--- src/rtl/arm_cu_pkg.sv ---
// arm_cu_pkg: shared LDM/STM sequencer state encodings, addressing modes and sizing constants
package arm_cu_pkg;
    typedef enum logic [1:0] {IDLE = 2'd0, ACTIVE = 2'd1, DONE = 2'd2} lsm_state_e;
    // Mode encoding is {P_BIT, U_BIT} straight from the instruction word
    typedef enum logic [1:0] {MODE_DA = 2'b00, MODE_IA = 2'b01, MODE_DB = 2'b10, MODE_IB = 2'b11} lsm_mode_e;
    localparam int LSM_WORD_BYTES = 4;
endpackage

--- src/rtl/lsm_sequencer_if.sv ---
// lsm_sequencer_if: control-unit <-> LDM/STM sequencer bus; PC_IN_LIST exists only with LSM_PC_FLAG_EN
interface lsm_sequencer_if #(parameter int ADDR_W = 32);
    logic START;
    logic STEP;
    logic [15:0] REG_LIST;
    logic P_BIT;
    logic U_BIT;
    logic [ADDR_W-1:0] BASE;
    logic LSM_DETECT;
    logic LSM_END;
    logic [3:0] REG_NUM;
    logic [ADDR_W-1:0] ADDR;
    logic [ADDR_W-1:0] WB_ADDR;
    logic [4:0] COUNT;
    logic BUSY;
`ifdef LSM_PC_FLAG_EN
    logic PC_IN_LIST;
`endif
    modport master (
        output START, STEP, REG_LIST, P_BIT, U_BIT, BASE,
        input
`ifdef LSM_PC_FLAG_EN
        PC_IN_LIST,
`endif
        LSM_DETECT, LSM_END, REG_NUM, ADDR, WB_ADDR, COUNT, BUSY
    );
    modport slave (
        input START, STEP, REG_LIST, P_BIT, U_BIT, BASE,
        output
`ifdef LSM_PC_FLAG_EN
        PC_IN_LIST,
`endif
        LSM_DETECT, LSM_END, REG_NUM, ADDR, WB_ADDR, COUNT, BUSY
    );
endinterface

--- src/rtl/lsm_prio_enc.sv ---
// lsm_prio_enc: index of the lowest set bit of a 16-bit vector, with valid
module lsm_prio_enc (
    input  logic [15:0] vec,
    output logic [3:0]  idx,
    output logic        valid
);
    always_comb begin
        idx = '0;
        valid = |vec;
        for (int i = 15; i >= 0; i--)
            if (vec[i]) idx = 4'(i);
    end
endmodule

--- src/rtl/lsm_sequencer.sv ---
// lsm_sequencer: walks an LDM/STM register list lowest-first, issuing register number and ascending word address.
// Define LSM_PC_FLAG_EN to add PC_IN_LIST (R15 present in the latched list).
module lsm_sequencer
    import arm_cu_pkg::*;
#(
    parameter int ADDR_W = 32,
    parameter int WORD_BYTES = LSM_WORD_BYTES
) (
    input logic CLK,
    input logic RESET,
    lsm_sequencer_if.slave bus
);
    lsm_state_e state;
    lsm_mode_e mode;
    logic [15:0] pending, pending_next, enc_in;
    logic [4:0] cnt;
    logic [ADDR_W-1:0] span, wb, start;
    logic [3:0] enc_idx;
    logic enc_valid, last_next;
    assign mode = lsm_mode_e'({bus.P_BIT, bus.U_BIT});
    always_comb begin
        cnt = '0;
        for (int i = 0; i < 16; i++)
            cnt = cnt + 5'(bus.REG_LIST[i]);
        span = ADDR_W'(cnt) * ADDR_W'(WORD_BYTES);
        wb = bus.U_BIT ? bus.BASE + span : bus.BASE - span;
        start = mode == MODE_IA ? bus.BASE :
                mode == MODE_IB ? bus.BASE + ADDR_W'(WORD_BYTES) :
                mode == MODE_DB ? wb : wb + ADDR_W'(WORD_BYTES);
        pending_next = pending & ~(16'd1 << bus.REG_NUM);
        last_next = (pending_next != '0) && ((pending_next & (pending_next - 16'd1)) == '0);
        // In IDLE the encoder finds the first register; in ACTIVE, the one after the current
        enc_in = state == ACTIVE ? pending_next : bus.REG_LIST;
    end
    lsm_prio_enc u_enc (.vec(enc_in), .idx(enc_idx), .valid(enc_valid));
    always_ff @(posedge CLK) begin
        if (RESET) begin
            state <= IDLE;
            pending <= '0;
            bus.LSM_DETECT <= 1'b0;
            bus.LSM_END <= 1'b0;
            bus.REG_NUM <= '0;
            bus.ADDR <= '0;
            bus.WB_ADDR <= '0;
            bus.COUNT <= '0;
            bus.BUSY <= 1'b0;
`ifdef LSM_PC_FLAG_EN
            bus.PC_IN_LIST <= 1'b0;
`endif
        end else begin
            case (state)
                IDLE: if (bus.START) begin
                    pending <= bus.REG_LIST;
                    bus.COUNT <= cnt;
                    bus.ADDR <= start;
                    bus.WB_ADDR <= wb;
                    bus.BUSY <= 1'b1;
                    bus.LSM_DETECT <= cnt != '0;
                    // One register is both first and last; an empty list goes straight to DONE
                    bus.LSM_END <= cnt <= 5'd1;
                    if (enc_valid) bus.REG_NUM <= enc_idx;
                    state <= cnt != '0 ? ACTIVE : DONE;
`ifdef LSM_PC_FLAG_EN
                    bus.PC_IN_LIST <= bus.REG_LIST[15];
`endif
                end
                ACTIVE: if (bus.STEP) begin
                    pending <= pending_next;
                    bus.ADDR <= bus.ADDR + ADDR_W'(WORD_BYTES);
                    if (enc_valid) bus.REG_NUM <= enc_idx;
                    bus.LSM_DETECT <= !bus.LSM_END;
                    bus.LSM_END <= bus.LSM_END | last_next;
                    state <= bus.LSM_END ? DONE : ACTIVE;
                end
                DONE: begin
                    bus.LSM_END <= 1'b0;
                    bus.BUSY <= 1'b0;
                    state <= IDLE;
                end
                default: state <= IDLE;
            endcase
        end
    end
endmodule

--- src/flat_wrapper.sv ---
// flat-port wrapper written by rule: the top's interface ports become plain ports
module lsm_sequencer_flat import arm_cu_pkg::*;
#(
    parameter int ADDR_W = 32,
    parameter int WORD_BYTES = LSM_WORD_BYTES
)
  (CLK, RESET, bus_START, bus_STEP, bus_REG_LIST, bus_P_BIT, bus_U_BIT, bus_BASE, bus_LSM_DETECT, bus_LSM_END, bus_REG_NUM, bus_ADDR, bus_WB_ADDR, bus_COUNT, bus_BUSY);
  lsm_sequencer_if #(.ADDR_W(ADDR_W)) bus_i ();
  input logic CLK;
  input logic RESET;
  input wire logic [$bits(bus_i.START)-1:0] bus_START;
  input wire logic [$bits(bus_i.STEP)-1:0] bus_STEP;
  input wire logic [$bits(bus_i.REG_LIST)-1:0] bus_REG_LIST;
  input wire logic [$bits(bus_i.P_BIT)-1:0] bus_P_BIT;
  input wire logic [$bits(bus_i.U_BIT)-1:0] bus_U_BIT;
  input wire logic [$bits(bus_i.BASE)-1:0] bus_BASE;
  output wire logic [$bits(bus_i.LSM_DETECT)-1:0] bus_LSM_DETECT;
  output wire logic [$bits(bus_i.LSM_END)-1:0] bus_LSM_END;
  output wire logic [$bits(bus_i.REG_NUM)-1:0] bus_REG_NUM;
  output wire logic [$bits(bus_i.ADDR)-1:0] bus_ADDR;
  output wire logic [$bits(bus_i.WB_ADDR)-1:0] bus_WB_ADDR;
  output wire logic [$bits(bus_i.COUNT)-1:0] bus_COUNT;
  output wire logic [$bits(bus_i.BUSY)-1:0] bus_BUSY;
  assign bus_i.START = bus_START;
  assign bus_i.STEP = bus_STEP;
  assign bus_i.REG_LIST = bus_REG_LIST;
  assign bus_i.P_BIT = bus_P_BIT;
  assign bus_i.U_BIT = bus_U_BIT;
  assign bus_i.BASE = bus_BASE;
  assign bus_LSM_DETECT = bus_i.LSM_DETECT;
  assign bus_LSM_END = bus_i.LSM_END;
  assign bus_REG_NUM = bus_i.REG_NUM;
  assign bus_ADDR = bus_i.ADDR;
  assign bus_WB_ADDR = bus_i.WB_ADDR;
  assign bus_COUNT = bus_i.COUNT;
  assign bus_BUSY = bus_i.BUSY;
  lsm_sequencer #(.ADDR_W(ADDR_W), .WORD_BYTES(WORD_BYTES)) u_core (.CLK(CLK), .RESET(RESET), .bus(bus_i));
endmodule
--- config.mk ---
export PLATFORM = ihp-sg13g2
export DESIGN_NAME = lsm_sequencer_flat
export DESIGN_NICKNAME = d
export VERILOG_FILES = /design/src/rtl/arm_cu_pkg.sv /design/src/rtl/lsm_sequencer_if.sv /design/src/rtl/lsm_prio_enc.sv /design/src/rtl/lsm_sequencer.sv /design/src/flat_wrapper.sv
export SDC_FILE = /design/constraint.sdc
export NUM_CORES = 1
export LEC_CHECK = 0
export BUFFER_PORTS_ARGS = -buffer_cell sg13g2_buf_2
export CAP_MARGIN = 20
export CORE_ASPECT_RATIO = 1.5
export CORE_MARGIN = 30
export CORE_UTILIZATION = 43
export DETAILED_ROUTE_END_ITERATION = 6
export REMOVE_ABC_BUFFERS = 1
export SYNTH_ARGS = -nofsm -noshare
export SYNTH_HDL_FRONTEND = slang
export SYNTH_SLANG_ARGS = --single-unit
--- constraint.sdc ---
create_clock -name CLK -period 5.95 [get_ports CLK]
set_input_delay 1.19 -clock CLK [delete_from_list [all_inputs] [get_ports CLK]]
set_output_delay 1.19 -clock CLK [all_outputs]
set_load 0.05 [all_outputs]
==> results.tsv, run 1 <==
metric	value	unit
path_max_fanout	7	
critPathCaptureType	register	
drt-metal2-wl	26.8	mm
powerDensity	137	nW/um^2
syn_to_final_growth	12.6	%
synth_area	17900	um^2
whs_endpoint	u_core.bus.WB_ADDR[0]	
grt_usage	9.73	%
avgViaCountPerCell	6.73	
place_inst	1692	
hold_viol_final	0	
ant_nets	0	
dp_hpwl	43.7	mm
grt_overflow	0	
cts_tree	done	
cts_resized	0	
path_cells	buf_2 > xor2_1 > xnor2_1 > xnor2_1 > xnor2_1 > or2_1 > nand2_2 > o21ai_1 > nand2_2 > a221oi_1 > xnor2_1 > nand4_1 > and2_1 > nor4_1 > a221oi_1 > or4_1 > nor4_2 > and2_1 > mux2_1 > nor4_1	
start_util	43.2	%
grt_pass1_wl	77.4	mm
outcome	finished with violations	
cts_hold_buffers	0	
cts_buffer_depth	2	
min_period	5610	ps
grt_setup_unrepaired	false	
drv_slew	0	
start_kind	primary input	
period_share	94.3	%
drv_fanout	1	
cts_max_level	4	
slew_headroom	81.5	%
r2r_slack	2640	ps
dieArea	70300	um^2
hold_path_class	register to register	
seq_area_frac_synth	25.7	%
firstDrtPassIters	5	
clk_pin_slew	30	ps
rr_endpoint	u_core.bus.ADDR[29]	
leakage	1370	nW
cts_sinks	94	
final_common_cell	nor2_1	
vias	11510	
cpPeakStageDelay	390	ps
holdPathStages	2	
diodes	0	
r2r_cells	18	
arrival	5780	ps
core	41400	um^2
clkLatencyLatePin	320	ps
synth.distinct_cells	36	
worstReg2RegStart	u_core.bus.ADDR[5]	
hold_start	u_core.bus.WB_ADDR[0]	
antenna_found_initial	0	
layout.cells.non_filler	1711	
worstMarginPinSlew	465	ps
placement.cell_area	19400	um^2
required	6120	ps
die_w	227	um
yosys.area.top_type	dfrbpq_1	
violations	max-fanout violations	
vdd_drop_max	0.00299	V
syn_avg_cell_area	12.0	um^2
cts_buffers	17	
hold_ws	294	ps
taps	0	
fin_tns_setup	0	ps
cap_violations	0	
fmax	178	MHz
grt_max_degree	17	
yosysTopAreaCellShare	25.7	%
grt_pass1_vias	10665	
synth_ff_type	dfrbpq_1	
critPathSlowestCell	nand4_1	
synth-seq-cells	94	
skew	15.1	ps
synthTopCellsByArea	dfrbpq_1 26%, nor2_1 7.1%, nand2_1 7.1%, a21oi_1 6.9%, o21ai_1 6.7%	
finalSetupViolCount	0	
path_class	primary input to register	
die_h	310	um
yosys_warnings	1	
layout-drive-gt1-share	9.29	%
netlist_instances	1495	
route.metal3.wl	19.5	mm
final_area	20200	um^2
top_level_ports	130	
rows	66	
first_iter_violations	949	
drcViolationCount	0	
nNetsFinal	1765	
drt_wl_total	52.1	mm
gp_congestion	0.569	
wl_per_cell	30.4	um
cts_root_buffer	buf_8	
final_cell_mix	176 x nor2_1, 174 x nand2_1, 136 x a21oi_1	
worst_path_most_repeated_cell	xnor2_1	
route.metal4.wl	5.71	mm
postCtsSetupBuffers	0	
port-buffer-count	129	
==> how the worst max path moves through the flow <==
stage               startpoint             endpoint  slack (ps)
2_1_floorplan  bus_REG_LIST[4]  u_core.bus.ADDR[26]         730
3_5_place_dp   bus_REG_LIST[4]  u_core.bus.ADDR[26]         170
5_1_grt        bus_REG_LIST[4]  u_core.bus.ADDR[26]          50
4_1_cts        bus_REG_LIST[2]  u_core.bus.ADDR[26]         500
3_3_place_gp   bus_REG_LIST[2]  u_core.bus.ADDR[26]         400
6_report       bus_REG_LIST[2]  u_core.bus.ADDR[26]         340
==> critical path, delay by kind of cell <==
| kind | cells | cell delay (ps) |
|---|---|---|
| buffers and inverters | 1 | 90 |
| muxes | 1 | 190 |
| AOI/OAI and AO/OA | 3 | 820 |
| xor gates and xnor gates | 5 | 1340 |
| and+or+nand+nor | 10 | 2140 |
==> Yosys cell counts (all sizes together), types with 30 or more instances <==
cell type	number
a21oi	137
a22oi	30
and2	54
buf	146
dfrbpq	94
inv	49
nand2	178
nand3	58
nand4	39
nor2	176
nor3	71
nor4	32
o21ai	133
xnor2	81
xor2	32
==> state kept, by name, summed over array words and instances, names as in the netlist <==
signal / count
u_core.bus.LSM_DETECT: 1
u_core.bus.REG_NUM: 4
u_core.state: 2
u_core.bus.COUNT: 5
u_core.bus.BUSY: 1
u_core.pending: 16
u_core.bus.ADDR: 32
u_core.bus.LSM_END: 1
u_core.bus.WB_ADDR: 32
==> where the power goes <==
part / switching, W / internal [W]
Combinational: 0.000776 / 0.000377
Clock: 0.000215 / 0.000405
Sequential: 0.0000397 / 0.000954
Total: 0.00103 / 0.00174
==> area by class of cell <==
cell class                 instances  area [um^2]
inverter                          49          267
fill                            2726        21300
sequential                        94         4600
clock buffer                      17          749
tie                               94          682
timing repair buffer             250         2050
clock inverter                     2         10.9
multi-input combinational       1205        11800
==> stage by stage <==
stage                     utilization [%]  total power (W)  setup WS, ps
after floorplan                         -          0.00177           726
after global placement               46.9          0.00212           405
after detailed placement             46.9          0.00213           171
after CTS                            48.7          0.00276           500
after global routing                 48.7          0.00292          46.6
final                                48.7          0.00277           338
==> metal layers <==
layer,part of all wire [%],track usage (%)
Metal4,11,1.12
Metal3,37,12.8
Metal5,0.094,0
Metal2,52,26.6
==> cell families (layout without fill, tap and decap cells) <==
kind of cell    after synthesis  in the layout  synth area share (%)
other cells                   1             94                0.0405
flops                        94             94                  25.7
xor+xnor                    113            113                  9.16
simple gates                727            727                  35.9
compound gates              349            349                  19.3
mux                          16             16                  1.62
buf+inv                     195            318                  8.32
(Power assumes the default switching activity.)
==> run 2, diff against run 1 <==
==> constraint.sdc (replaced) <==
create_clock -name CLK -period 5.95 [get_ports CLK]
set_input_delay 0.2975 -clock CLK [delete_from_list [all_inputs] [get_ports CLK]]
set_output_delay 0.2975 -clock CLK [all_outputs]
set_load 0.05 [all_outputs]
==> run 2 against run 1 <==
  * The run still ends with max-fanout violations unresolved
  * Power is 0.94% lower
  * Sequential power about the same
  * Setup slack better by 470 ps
  * Critical path depth did not move
  * Cell area fell by 0.78%
  * Fmax is 9.1% higher
  * Clock-buffer cell count unchanged
==> results.tsv, run 2 (synthesis gave the netlist of run 1 again) <==
metric	value	unit
outcome	finished with violations	
violations	max-fanout violations	
utilization	48.3	%
drt_wl_total	51.0	mm
layout-drive-gt1-share	9.47	%
syn_to_final_growth	11.7	%
wl_per_cell	30.2	um
cts_sinks	94	
cts_max_level	4	
intPower	0.00172	W
drv_slew	0	
powerDensity	137	nW/um^2
cap_violations	0	
grt_setup_unrepaired	false	
cts_root_buffer	buf_8	
leakage	1390	nW
path_class	primary input to register	
first_iter_violations	1034	
diodes	0	
grt_overflow	0	
drcViolationCount	0	
cts_resized	0	
drv_fanout	1	
grt_pass1_vias	10485	
skew	7.14	ps
layout.cells.non_filler	1689	
hold_path_class	primary input to register	
comb_power_share	41.1	%
cts_hold_buffers	0	
ant_nets	0	
nNetsFinal	1743	
worstMarginPinSlew	465	ps
clk_pin_slew	30	ps
avgViaCountPerCell	6.72	
required	6110	ps
die_h	310	um
hold_start	bus_BASE[1]	
cts_buffers	17	
rows	66	
taps	0	
finalSetupViolCount	0	
cts_tree	done	
switchingPower	0.00102	W
vdd_drop_max	0.00357	V
top_level_ports	130	
grt_max_degree	17	
dp_hpwl	42.4	mm
vias	11357	
final_common_cell	nor2_1	
reg_top3	u_core.bus.ADDR (32), u_core.bus.WB_ADDR (32), u_core.pending (16)	
min_period	5140	ps
die_w	227	um
grt_pass1_wl	75.3	mm
fmax	194	MHz
cts_buffer_depth	2	
port-buffer-count	129	
worstReg2RegStart	u_core.bus.ADDR[2]	
arrival	5300	ps
antenna_found_initial	0	
period_share	86.4	%
place_inst	1670	
start_util	43.2	%
clkLatencyLatePin	310	ps
final_cell_mix	176 x nor2_1, 174 x nand2_1, 136 x a21oi_1	
slew_headroom	81.5	%
postCtsSetupBuffers	0	
clkPwrFrac	22.7	%
startpoint	bus_REG_LIST[2]	
fin_tns_setup	0	ps
dieArea	70300	um^2
firstDrtPassIters	5	
gp_congestion	0.589	
grt_usage	9.46	%
critPathCaptureType	register	
path_max_fanout	8	
fillers	2670	
start_kind	primary input	
p_sw_share	37.2	%
hold_viol_final	0	
pwr-share-seq	36.2	%
core	41400	um^2
==> run 2: cell types whose count changed in the layout (fill, tap and decap cells not counted) <==
cell | before | now
buf_1 | 121 | 98
buf_2 | 129 | 130
==> run 2: layer usage <==
layer   wire length, um  GRT usage, %
Metal2            26400          25.6
Metal3            19200          12.4
Metal5              132             0
Metal4             5190          1.43
==> run 2: cell type report <==
type / count / area (um^2) / share of cell area [%]
Clock inverter: 2 / 10.9 / 0.0544
Sequential cell: 94 / 4600 / 23.0
Clock buffer: 17 / 749 / 3.74
Tie cell: 94 / 682 / 3.41
Inverter: 49 / 267 / 1.33
Multi-Input combinational cell: 1205 / 11800 / 59.0
Timing Repair Buffer: 228 / 1890 / 9.45
==> run 2: path summary, 6_finish.rpt <==
| path | end | slack (ps) | cells after the start |
|---|---|---|---|
| worst min-delay path | u_core.bus.ADDR[1] | 180 | 3 |
| worst min register to register | u_core.bus.ADDR[0] | 300 | 2 |
| worst max register to register | u_core.bus.ADDR[29] | 2660 | 18 |
| worst max-delay path | u_core.bus.ADDR[26] | 810 | 20 |
==> run 2: worst max-delay path, cell delays in order <==
cell and delay (ps):
buf_2 90, xor2_1 140, xnor2_1 270, xnor2_1 340, xnor2_1 320, a21o_2 220
nand2_2 120, o21ai_1 330, nand2_2 130, a221oi_1 390, xor2_1 260, a221oi_1 450
and4_1 320, a22oi_1 110, xnor2_1 230, nand4_1 380, nor4_2 340, and2_1 240
mux2_1 190, nor4_1 130
==> run 2: power groups by stage <==
stage          Combinational (W)  Sequential (W)  Clock [W]
5_1_grt                  0.00123         0.00100   0.000663
3_5_place_dp             0.00111         0.00100          0
6_report                 0.00113        0.000993   0.000622
4_1_cts                  0.00112        0.000994   0.000637
2_1_floorplan           0.000674         0.00109          0
3_3_place_gp             0.00110         0.00100          0
==> run 2: through the flow <==
stage	cell area [um^2]	hold slack (ps)	total power [W]	setup WS (ps)
detailed placement	19300	288	0.00211	664
floorplan	17400	289	0.00177	1620
CTS	20000	129	0.00275	975
global route	20000	116	0.00289	406
global placement	19300	288	0.00210	910
finish	20000	176	0.00274	808
==> run 3, diff against run 2 <==
CAP_MARGIN = 5   (was 20)
SYNTH_HIERARCHICAL = 1   (was unset)
==> run 3 against run 2 <==
  * Sequential power fell by 1%
  * Largest cell class unchanged
  * The run still ends with max-fanout violations unresolved
  * Register-to-register slack got worse by 60 ps
  * Synthesized area rose by 2.0%
  * Clock-buffer cell count did not move
  * Global-route usage fell by 0.42 points
  * Fmax rose by 4.2%
  * Power fell by 3.7%
  * Worst hold slack got worse by 5.0 ps
==> results.tsv, run 3 <==
metric	value	unit
synthTopCellsByCount	194 x nand2_1, 163 x o21ai_1, 153 x nor2_1, 121 x buf_1, 112 x a21oi_1	
dieArea	71400	um^2
leakage	1390	nW
gp_congestion	0.529	
drv_fanout	1	
reg_top3	u_core/bus.ADDR (32), u_core/bus.WB_ADDR (32), u_core/pending (16)	
pwr-share-seq	37.3	%
die_w	228	um
start_util	43.6	%
firstDrtPassIters	6	
fmax	203	MHz
cts_buffer_depth	2	
clkLatencyLatePin	320	ps
synthTopCellsByArea	dfrbpq_1 25%, o21ai_1 8.1%, nand2_1 7.7%, nor2_1 6.1%, xnor2_1 5.6%	
required	6130	ps
syn_avg_cell_area	12.1	um^2
synth_comb_area_leader	simple AND/OR/NAND/NOR gates	
seq_area_frac_synth	25.2	%
nNetsFinal	1778	
yosysTopAreaCellShare	25.2	%
rows	66	
synth.distinct_cells	37	
top_level_ports	130	
netlist_instances	1515	
cts_max_level	4	
period_share	82.9	%
cts_sinks	94	
final_area	20500	um^2
outcome	finished with violations	
die_h	313	um
drv_slew	0	
synth_compound_area_share	20.1	%
worstReg2RegStart	u_core/bus.ADDR[2]	
grt_setup_unrepaired	false	
taps	0	
cap_violations	0	
grt_overflow	0	
fin_tns_setup	0	ps
clk_pin_slew	30	ps
grt_pass1_wl	73.9	mm
clkPwrFrac	23.4	%
path_max_fanout	8	
cts_root_buffer	buf_8	
antenna_found_initial	0	
cts_hold_buffers	0	
critPathCaptureType	register	
p_sw_share	34.8	%
arrival	5110	ps
yosys.area_share.simple	35.7	%
synth_ff_type	dfrbpq_1	
grt_max_degree	17	
skew	25.6	ps
yosysMostFrequentCell	nand2_1	
ant_nets	0	
muxShareOfSynthArea	3.08	%
yosys_warnings	5	
startpoint	bus_REG_LIST[7]	
cts_resized	0	
wl_per_cell	28.8	um
powerDensity	129	nW/um^2
synth-seq-cells	94	
start_kind	primary input	
vdd_drop_max	0.00402	V
hold_viol_final	0	
worstMarginPinSlew	585	ps
postCtsSetupBuffers	0	
vias	11579	
path_class	primary input to register	
synth_area	18300	um^2
violations	max-fanout violations	
drcViolationCount	0	
first_iter_violations	1120	
dp_hpwl	41.2	mm
cts_tree	done	
utilization	48.8	%
slew_headroom	76.7	%
grt_pass1_vias	10649	
final_common_cell	nand2_1	
hold_path_class	primary input to register	
layout-drive-gt1-share	9.63	%
syn_to_final_growth	12.0	%
grt_usage	9.04	%
core	41900	um^2
min_period	4930	ps
yosys.area.top_type	dfrbpq_1	
switchingPower	0.000917	W
finalSetupViolCount	0	
hold_start	bus_BASE[0]	
avgViaCountPerCell	6.72	
synth-xor-area-share	7.94	%
drt_wl_total	49.6	mm
diodes	0	
cts_buffers	17	
port-buffer-count	129	
comb_power_share	39.3	%
placement.cell_area	19700	um^2
final_cell_mix	194 x nand2_1, 163 x o21ai_1, 153 x nor2_1	
intPower	0.00172	W
run 3: power groups by stage:
stage / clock network [W] / logic (W) / registers [W]
6_report: 0.000617 / 0.00104 / 0.000983
5_1_grt: 0.000655 / 0.00113 / 0.000989
4_1_cts: 0.000626 / 0.00103 / 0.000984
3_5_place_dp: 0 / 0.00102 / 0.000992
3_3_place_gp: 0 / 0.00101 / 0.000990
2_1_floorplan: 0 / 0.000644 / 0.00108
run 3: final timing paths:
path / to / slack, ps / depth (start not counted)
max: u_core/bus.ADDR[28] / 1020 / 26
min: u_core/bus.WB_ADDR[0] / 170 / 3
max reg2reg: u_core/bus.ADDR[31] / 2600 / 19
min reg2reg: u_core/bus.WB_ADDR[4] / 300 / 2
run 3: layer usage:
metal / up-vias / wire (um) / global-route usage, % / part of all wire [%]
Metal5: - / 105 / 0 / 0.21
Metal4: 10 / 3920 / 0.158 / 7.9
Metal3: 553 / 18800 / 12.0 / 38
Metal2: 5370 / 26800 / 25.4 / 54
Metal1: 5646 / - / - / -
run 3: logic make-up after synthesis:
group | count (synthesis)
xor+xnor | 100
simple gates | 737
flops | 94
mux | 31
compound gates | 367
other cells | 1
buf+inv | 185
run 3: layout make-up:
type | instances | area (um^2)
flip-flops and latches | 94 | 4600
tie cells | 94 | 682
inverters | 41 | 223
repair buffers | 241 | 1990
clock inverters | 2 | 10.9
multi-input cells | 1235 | 12200
clock buffers | 17 | 749
fillers | 2693 | 21400
run 3: worst max-delay path, stage by stage:
cell and delay, ps:
buf_2 80, xnor2_1 230, mux2_1 240, a21o_1 140
buf_1 150, nand4_1 70, nand4_1 220, xnor2_1 210
o21ai_1 250, a21o_1 230, nand2_2 140, a22oi_1 150
nand4_1 120, a221oi_1 420, buf_2 210, buf_2 140
buf_1 170, buf_1 160, a21oi_1 110, mux2_1 170
xnor2_1 220, nand4_1 250, nor4_2 320, buf_1 200
a21oi_2 70, a221oi_1 130
run 3: stage by stage:
step	hold WS [ps]	power, W	setup slack, ps	cells
final	171	0.00264	1020	1724
after global routing	106	0.00277	664	1724
after CTS	140	0.00264	1090	1724
after detailed placement	288	0.00201	759	1705
after global placement	286	0.00200	999	1705
after floorplan	290	0.00172	902	1464
